[src/rtl/fetch_sequencer.sv]
// Program-counter sequencer: IDLE/RUN/STALL/HALT control with branch, stall and halt handling.
// Optional retired-instruction counter enabled by defining FETCH_SEQ_RETIRE_CNT_EN.
//
//   state   | meaning
//   --------+-------------------------------------------------------------
//   S_IDLE  | waiting for start after reset; PC parked at START_ADDR
//   S_RUN   | fetching; inst_valid = !stall, PC advances per decoder inputs
//   S_STALL | PC frozen, nothing executes; leaves on first stall=0 edge
//   S_HALT  | PC frozen after a halt instruction; only start leaves
module fetch_sequencer #(
    parameter int                ADDR_W     = 8,
    parameter logic [ADDR_W-1:0] START_ADDR = '0
) (
    input  logic              clk,
    input  logic              rst_n,
    input  logic              start,
    input  logic              stall,
    input  logic              halt_req,
    input  logic              br_taken,
    input  logic              br_abs,
    input  logic [ADDR_W-1:0] br_target,
    input  logic [3:0]        br_offset,
    output logic [ADDR_W-1:0] inst_addr,
    output logic              inst_valid,
    output logic              running,
`ifdef FETCH_SEQ_RETIRE_CNT_EN
    output logic [15:0]       retire_cnt,
`endif
    output logic              halted
);

    typedef enum logic [1:0] {
        S_IDLE  = 2'd0,
        S_RUN   = 2'd1,
        S_STALL = 2'd2,
        S_HALT  = 2'd3
    } state_t;

    logic [1:0]        r_rst_sync;
    state_t            r_state;
    logic [ADDR_W-1:0] r_pc;

    logic              w_core_en;
    logic              w_start_ok;
    logic [ADDR_W-1:0] w_pc_inc;
    logic [ADDR_W-1:0] w_pc_rel;

    // Assertion is asynchronous; release is delayed two edges so the core leaves reset cleanly.
    always_ff @(posedge clk or negedge rst_n) begin
        if (!rst_n) begin
            r_rst_sync <= 2'b00;
        end else begin
            r_rst_sync <= {r_rst_sync[0], 1'b1};
        end
    end

    assign w_core_en  = r_rst_sync[1];
    assign w_start_ok = start && !stall;
    assign w_pc_inc   = r_pc + ADDR_W'(1);
    assign w_pc_rel   = r_pc + {{(ADDR_W-4){br_offset[3]}}, br_offset};

    always_ff @(posedge clk or negedge rst_n) begin
        if (!rst_n) begin
            r_state <= S_IDLE;
            r_pc    <= START_ADDR;
        end else if (!w_core_en) begin
            r_state <= S_IDLE;
            r_pc    <= START_ADDR;
        end else begin
            unique case (r_state)
                S_IDLE, S_HALT: begin
                    if (w_start_ok) begin
                        r_state <= S_RUN;
                        r_pc    <= START_ADDR;
                    end
                end
                S_RUN: begin
                    if (stall) begin
                        r_state <= S_STALL;
                    end else if (halt_req) begin
                        r_state <= S_HALT;
                    end else if (br_taken && br_abs) begin
                        r_pc <= br_target;
                    end else if (br_taken) begin
                        r_pc <= w_pc_rel;
                    end else begin
                        r_pc <= w_pc_inc;
                    end
                end
                S_STALL: begin
                    // PC is kept so the stalled instruction re-executes on return to RUN.
                    if (!stall) begin
                        r_state <= S_RUN;
                    end
                end
                default: begin
                    r_state <= S_IDLE;
                    r_pc    <= START_ADDR;
                end
            endcase
        end
    end

    assign inst_addr  = r_pc;
    assign inst_valid = (r_state == S_RUN) && !stall;
    assign running    = (r_state == S_RUN) || (r_state == S_STALL);
    assign halted     = (r_state == S_HALT);

`ifdef FETCH_SEQ_RETIRE_CNT_EN
    logic [15:0] r_retire_cnt;

    always_ff @(posedge clk or negedge rst_n) begin
        if (!rst_n) begin
            r_retire_cnt <= '0;
        end else if (!w_core_en) begin
            r_retire_cnt <= '0;
        end else if (((r_state == S_IDLE) || (r_state == S_HALT)) && w_start_ok) begin
            r_retire_cnt <= '0;
        end else if (inst_valid && (r_retire_cnt != 16'hFFFF)) begin
            r_retire_cnt <= r_retire_cnt + 16'd1;
        end
    end

    assign retire_cnt = r_retire_cnt;
`endif

endmodule

[config.mk]
export PLATFORM = ihp-sg13g2
export DESIGN_NAME = fetch_sequencer
export DESIGN_NICKNAME = d
export VERILOG_FILES = /design/src/rtl/fetch_sequencer.sv
export SDC_FILE = /design/constraint.sdc
export NUM_CORES = 1
export LEC_CHECK = 0
export ABC_AREA = 1
export BUFFER_PORTS_ARGS = -buffer_cell sg13g2_buf_2
export CAP_MARGIN = 5
export CORE_AREA = 18 18 81 84
export DETAILED_ROUTE_END_ITERATION = 8
export DIE_AREA = 0 0 99 102
export GPL_TIMING_DRIVEN = 0
export PLACE_DENSITY = 0.63
export SLEW_MARGIN = 30
export SYNTH_ARGS = -nofsm -noshare
export SYNTH_HDL_FRONTEND = slang
export SYNTH_SLANG_ARGS = --single-unit
[constraint.sdc]
create_clock -name clk -period 3.4 [get_ports clk]
set_clock_uncertainty 0.2 [all_clocks]
set_input_delay 1.02 -clock clk [delete_from_list [all_inputs] [get_ports clk]]
set_output_delay 1.02 -clock clk [all_outputs]
set_load 0.1 [all_outputs]
==> metrics, run 1 <==
# clock sinks=12; Tmin final=~2700 ps; final setup vio count=0; CTS Buf Count=3; worst r2r path cells=13; register area=roughly 590 um^2; Overflow after GRT=0; Post-Layout Inst Area=1950 um^2; Boundary Pins=30; Hold Startpoint=r_rst_sync[0]$_DFF_PN0_; hold_buf cts=0; slew of the pin with the lowest slew margin=between 200 and 250 ps; Seq/Total Area, Yosys=approximately 36%; status=finished, final reports clean; most used cell, CP=buf_2; Most used DFF post-synth=dfrbpq_1; H-tree depth=1; clock buffer depth=2; starting density of the core=40.8%; Clock Latency Late Sink=170 ps; post-route ant nets=0; post-CTS resize count=0; WHS Endpoint=r_rst_sync[1]$_DFF_PN0_; fin crit share=78.1%; # Taps=0; DRT Pass-1 Iters=4; WP data required=2180 ps; largest net degree at the start of global routing=9; Avg Cell Area, Syn=12.7 um^2; antenna cell count=0; Top delay family on crit path=buffers and inverters; hold path cells=0; Detailed Place HPWL=about 2700 um; Area Overhead vs Synth=19.5%; FMAX=0.377 GHz; vias in the first global route=around 930; Worst Path Max Fanout=4; full die area=~10000 um^2; Final Max Slew Viols=0; share of cells above drive strength 1=29.7%; Mapped Area=1630 um^2; antenna violations before repair=0; Total GRT Usage=4.75%; input/output buffers=29; Yosys warning count=1; Clock Pin Slew Worst Setup and Hold Paths=about 60 ps; Routed Wire Length=3220 um; die width=slightly below 100 um; crit path max-delay cell type=buf_2; clock root buffer master=buf_2; hold_ws=3.27 ps; DRC Markers=0; Die H=102 um; syn nets=around 150; vias per std cell=approximately 5.2; # nets final=186; slew margin rel.=91.1%; Worst R2R End=inst_addr[0]$_DFFE_PN0P_; setup ws final=around 750 ps; Max-cap violations=0; RSZ-0062 raised after global routing=false; Cell variety after synth=24; worst path cell trace=buf_2 -> nor3_1 -> buf_2; P_leak=roughly 0.14 uW; final hold violations=0; Post-Synthesis Cells=129; multi-input logic area=902 um^2; final core utilization=48.7%; CP endpoint kind=output pin; first-pass GRT wire length=5380 um; Worst Path Buf+Inv=2; CP max stage delay=230 ps; synthesized flop and latch total=12; VDD IR max=2.38 mV; placed inst area=roughly 1900 um^2; Tightest Hold Check Type=flip-flop to flip-flop; post-CTS setup buffers=0; Via Count=852; Setup Crit Path Kind=input pin to output pin; Core Footprint=4010 um^2; most frequent cells in the layout=buf_2 (32), nand2_1 (23), inv_1 (16); commonest non-fill, non-tap cell in the layout=buf_2; Routed wire per std cell=19.5 um; CTS tree=done; crit start category=input pin; max-fanout violation count=0; Iteration-0 DRC Markers=37; RR Startpoint=r_state[1]$_DFFE_PN0P_; CP Data Arrival Time=1430 ps; setup_tns=0 ps; num rows=17; FF-to-FF setup slack=1740 ps; GPL Wtd Cong=0.510; dpl ws=734 ps; Power Density=310 nW/um^2; fillers=253
-- through the flow --
| step | cells | power, uW |
|---|---|---|
| detailed placement | 162 | 566 |
| finish | 165 | 606 |
| global placement | 158 | 556 |
| CTS | 165 | 612 |
| floorplan | 129 | 498 |
| global route | 165 | 642 |
-- routing by layer --
layer   up-vias  wire, um  global-route usage (%)
Metal1      491         -                       -
Metal2      354      1760                    11.8
Metal3        7      1430                    7.58
Metal4        0        38                       0
Metal5        -         0                       0
-- final cells by class --
cell class / instances / area share, %
clock buffer: 3 / 1.39
inverter: 19 / 5.57
timing repair buffer: 33 / 14.9
tie: 1 / 0.371
multi-input combinational: 95 / 46.1
buffer: 2 / 1.49
sequential: 12 / 30.1
-- worst reg2reg max path, delay by kind of cell (launching register included) --
kind	cells	stage delay [ps]
simple gates	6	510
compound gates	1	100
flops	1	230
buf+inv	6	500
-- cells by family after synthesis --
logic type | Yosys count | synth area share, %
flops | 12 | 36.0
xor+xnor | 6 | 5.33
buf+inv | 21 | 8.44
other cells | 1 | 0.444
compound gates | 21 | 12.1
simple gates | 67 | 36.6
mux | 1 | 1.11
-- cell usage after synthesis (all sizes together), types with 2 or more instances --
cell    number  area, um^2
o21ai       14         127
nor2b        3        27.2
nand3       10        90.7
inv         19         109
nor3         6        83.5
a21oi        5        45.4
nor2        10        76.2
nand2       29         232
a21o         2        25.4
nand2b       4        36.3
xor2         2        29.0
buf          2        29.0
and2         2        18.1
xnor2        4        58.1
dfrbpq      12         588
-- sequential cells by signal, indices dropped and copies added (netlist names) --
| register | cells |
|---|---|
| r_rst_sync | 2 |
| r_state | 2 |
| inst_addr | 8 |
-- worst max path at each step --
stage | startpoint | cells past startpoint | endpoint | slack [ps]
after CTS | stall | 3 | inst_valid | 730
after floorplan | stall | 1 | inst_valid | 230
final | stall | 3 | inst_valid | 750
after global placement | stall | 3 | inst_valid | 750
after global routing | stall | 3 | inst_valid | 700
after detailed placement | stall | 3 | inst_valid | 730
-- power by group --
group          internal [uW]  total (uW)  switching (uW)
Sequential               233         252            19.0
Combinational           85.0         307             222
Clock                   17.7        46.8            29.0
Total                    336         606             270
No activity file was read; power rests on OpenSTA's default activity.
==> run 2, diff against run 1 <==
- clock period: 3.4 -> 2.57 ns (I/O delays scaled with it)
==> metrics, run 2 (synthesized netlist as in run 1, its figures left out) <==
die width=99 um; input/output buffers=29; CP endpoint kind=output pin; full die area=10100 um^2; starting density of the core=40.8%; Area Overhead vs Synth=20.0%; # Taps=0; CTS Buf Count=3; Boundary Pins=30; fillers=273; vias in the first global route=908; final hold violations=0; Clock power frac=slightly above 8%; Overflow after GRT=0; Power Density=412 nW/um^2; H-tree depth=1; clock buffer depth=2; Via Count=between 800 and 900; Setup Crit Path Kind=input pin to output pin; post-route ant nets=0; slew of the pin with the lowest slew margin=251 ps; setup ws final=437 ps; VDD IR max=5.04 mV; largest net degree at the start of global routing=9; Die H=102 um; DRT Pass-1 Iters=4; Final Max Slew Viols=0; Iteration-0 DRC Markers=41; Post-Layout Inst Area=1960 um^2; final setup vio count=0; share of cells above drive strength 1=30.3%; num rows=17; antenna violations before repair=0; vias per std cell=roughly 5.2; final core utilization=48.9%; Switching Share=45.0%; Routed wire per std cell=20.2 um; antenna cell count=0; internal power=445 uW; overall power=808 uW; P_leak=0.132 uW; fin crit share=83.0%; hold_buf cts=0; max-fanout violation count=0; DRC Markers=0; Clock Pin Slew Worst Setup and Hold Paths=80 ps; RSZ-0062 raised after global routing=false; commonest non-fill, non-tap cell in the layout=buf_2; Routed Wire Length=between 3000 and 4000 um; clock root buffer master=buf_2; slew margin rel.=90.0%; post-CTS setup buffers=0; # nets final=186; Tmin final=around 2100 ps; FMAX=between 0.4 and 0.5 GHz; setup_tns=0 ps; placed inst area=around 1900 um^2; CP Data Arrival Time=1160 ps; Tightest Hold Check Type=flip-flop to flip-flop; # clock sinks=12; status=finished, final reports clean; max FFs per register=8; crit start category=input pin; Clock Latency Late Sink=170 ps; WP data required=1600 ps; Detailed Place HPWL=2780 um; CTS tree=done; Seq pwr share=41.5%; sw power=363 uW; Comb pwr share=50.4%; GPL Wtd Cong=0.470; Core Footprint=4010 um^2; most frequent cells in the layout=buf_2 (32), nand2_1 (23), inv_1 (16); Total GRT Usage=4.88%; dpl ws=374 ps; Max-cap violations=0; post-CTS resize count=0; first-pass GRT wire length=5410 um; Worst Path Max Fanout=4
## run 2: path summary, 6_finish.rpt
kind,endpoint,startpoint,depth (start not counted),slack [ps]
min reg2reg,r_rst_sync[1]$_DFF_PN0_,r_rst_sync[0]$_DFF_PN0_,0,7
min,r_rst_sync[1]$_DFF_PN0_,r_rst_sync[0]$_DFF_PN0_,0,7
max,inst_valid,stall,3,440
max in group asynchronous,inst_addr[5]$_DFFE_PN0P_,rst_n,2,1310
min in group asynchronous,inst_addr[3]$_DFFE_PN0P_,rst_n,2,720
max reg2reg,inst_addr[2]$_DFFE_PN0P_,r_state[1]$_DFFE_PN0P_,12,890
## run 2: area by class of cell
cell class,instances,area (um^2),area share [%]
Inverter,19,109,5.55
Clock buffer,3,27.2,1.39
Buffer,2,29.0,1.48
Tie cell,1,7.26,0.370
Sequential cell,12,588,30.0
Timing Repair Buffer,33,292,14.9
Multi-Input combinational cell,95,909,46.3
## run 2: through the flow
| stage | instances | hold slack [ps] |
|---|---|---|
| after global placement | 158 | -13.0 |
| after CTS | 165 | 6.48 |
| final | 165 | 7.15 |
| after global routing | 165 | 12.4 |
| after detailed placement | 162 | -14.1 |
| after floorplan | 129 | -16.4 |
## run 2: power by group through the flow
stage | sequential (uW) | clock, uW | combinational (uW)
floorplan | 426 | 0 | 235
global placement | 340 | 0 | 399
detailed placement | 341 | 0 | 410
CTS | 336 | 65.8 | 410
global route | 339 | 73.2 | 437
finish | 335 | 65.9 | 407
## run 2: worst max-delay path, stage by stage
cell and delay (ps):
buf_2 80, nor3_2 90, buf_2 220
## run 2: routing by layer
metal,vias to the layer above,routed length (um),GRT usage (%),part of all wire [%]
Metal1,493,-,-,-
Metal2,367,1990,12.8,60
Metal3,4,1330,7.28,40
Metal4,0,13,0,0.39
Metal5,-,0,0,0
==> run 3, diff against run 2 <==
- ABC_AREA: 1 -> 0
- PLACE_DENSITY: 0.63 -> 0.64
- clock period: 2.57 -> 2 ns (I/O delays scaled with it)
==> metrics, run 3 <==
status=finished, final reports clean; Power Density=241 nW/um^2; Clock Latency Late Sink=about 170 ps; Max-cap violations=0; first-pass GRT wire length=5800 um; largest net degree at the start of global routing=9; Tightest Hold Check Type=flip-flop to flip-flop; final setup vio count=0; Die H=102 um; synthesized flop and latch total=12; Avg Cell Area, Syn=about 14 um^2; share of cells above drive strength 1=25.6%; Boundary Pins=30; GPL Wtd Cong=~0.50; final core utilization=approximately half; Most used DFF post-synth=dfrbpq_1; vias in the first global route=roughly 970; CTS tree=done; antenna cell count=0; VDD IR max=1.99 mV; RSZ-0062 raised after global routing=false; slew of the pin with the lowest slew margin=371 ps; P_leak=0.135 uW; Overflow after GRT=0; # Taps=0; Via Count=between 900 and 1000; post-route ant nets=0; clock root buffer master=buf_2; most frequent cells in the layout=buf_2 (32), o21ai_1 (17), dfrbpq_1 (12); Routed Wire Length=3640 um; CTS Buf Count=3; CP Data Arrival Time=1710 ps; hold path cells=0; fillers=247; Area contributors post-synth=dfrbpq_1 (35%), o21ai_1 (9.3%), a22oi_1 (4.6%); syn nets=139; Final Max Slew Viols=0; top-count cell post-synth=o21ai_1; Tmin final=between 1500 and 2000 ps; multi-input logic area=987 um^2; Area Overhead vs Synth=19.2%; full die area=between 10000 and 15000 um^2; commonest non-fill, non-tap cell in the layout=buf_2; placed inst area=1960 um^2; DRC Markers=0; antenna violations before repair=0; Inst Count DP=153; fin cells=156; list of most frequent post-synthesis cells=o21ai_1 (17), dfrbpq_1 (12), nor2_1 (9), nand2_1 (8); Post-Layout Inst Area=1980 um^2; H-tree depth=1; crit start category=input pin; fin crit share=around 94%; die width=99 um; hold_buf cts=0; Worst Path Max Fanout=8; starting density of the core=roughly two fifths; Detailed Place HPWL=2950 um; max-fanout violation count=0; register area=~590 um^2; Iteration-0 DRC Markers=39; WP data required=1840 ps; Yosys warning count=1; # clock sinks=12; area share of the largest cell type after synthesis=a little over a third; Core Footprint=4010 um^2; # nets final=177; Cell variety after synth=32; Setup Crit Path Kind=input pin to flip-flop; num rows=17; clock buffer depth=2; Mapped Area=1670 um^2; Total GRT Usage=5.13%; max FFs per register=8; Routed wire per std cell=around 23 um; CP endpoint kind=flip-flop; Seq/Total Area, Yosys=35.3%; post-CTS resize count=0; Post-Synthesis Cells=120; DRT Pass-1 Iters=4; final hold violations=0; Clock Pin Slew Worst Setup and Hold Paths=60 ps; Synth area leader=dfrbpq_1; slew margin rel.=85.2%; FMAX=0.534 GHz; worst r2r path cells=7; input/output buffers=29; vias per std cell=6.02; post-CTS setup buffers=0
-- run 3: metal layers --
metal / vias up / wire, um / share of wire [%] / track usage (%)
Metal1: 503 / - / - / -
Metal2: 424 / 2000 / 55 / 12.4
Metal3: 12 / 1600 / 44 / 8.47
Metal4: 0 / 31 / 0.85 / 0
Metal5: - / 0 / 0 / 0
-- run 3: area by class of cell --
cell class              count  share of cell area, %
repair buffers             33                   14.7
clock buffers               3                   1.37
tie cells                   1                  0.366
flip-flops and latches     12                   29.6
inverters                   7                   1.92
multi-input cells          97                   49.7
plain buffers               3                   2.29
-- run 3: path summary, 6_finish.rpt --
check | endpoint | startpoint | slack, ps
setup / recovery | inst_addr[4]$_DFFE_PN0P_ | br_taken | 130
hold / removal | r_rst_sync[1]$_DFF_PN0_ | r_rst_sync[0]$_DFF_PN0_ | 4
setup reg to reg | inst_addr[4]$_DFFE_PN0P_ | inst_addr[0]$_DFFE_PN0P_ | 520
hold reg to reg | r_rst_sync[1]$_DFF_PN0_ | r_rst_sync[0]$_DFF_PN0_ | 4
max in group asynchronous | inst_addr[6]$_DFFE_PN0P_ | rst_n | 900
min in group asynchronous | r_state[0]$_DFFE_PN0P_ | rst_n | 550
-- run 3: cells by family after synthesis --
family	Yosys count	share of synthesized area, %
simple gates	55	30.4
compound gates	32	19.2
flops	12	35.3
buf+inv	10	5.01
xor+xnor	6	5.23
mux	4	4.47
other cells	1	0.436
-- run 3: power breakdown --
| part | switching (uW) | internal, uW |
|---|---|---|
| logic | 43.3 | 29.2 |
| registers | 2.78 | 325 |
| clock network | 47.7 | 30.1 |
-- run 3: stage by stage --
stage	power (uW)	setup TNS, ps	hold WS [ps]	setup slack [ps]
2_1_floorplan	376	0	-16.4	184
3_3_place_gp	402	0	-14.7	159
3_5_place_dp	406	-154	-11.2	-47.1
4_1_cts	480	0	6.29	130
5_1_grt	495	0	12.0	50.3
6_report	478	0	3.97	127
-- run 3: critical path: stages --
cell     delay (ps)
buf_2            80
buf_8            80
buf_1           150
o21ai_1          80
a21o_1          120
a22oi_1          90
buf_4           140
mux2_1          170
xnor2_1         100
o21ai_1          90
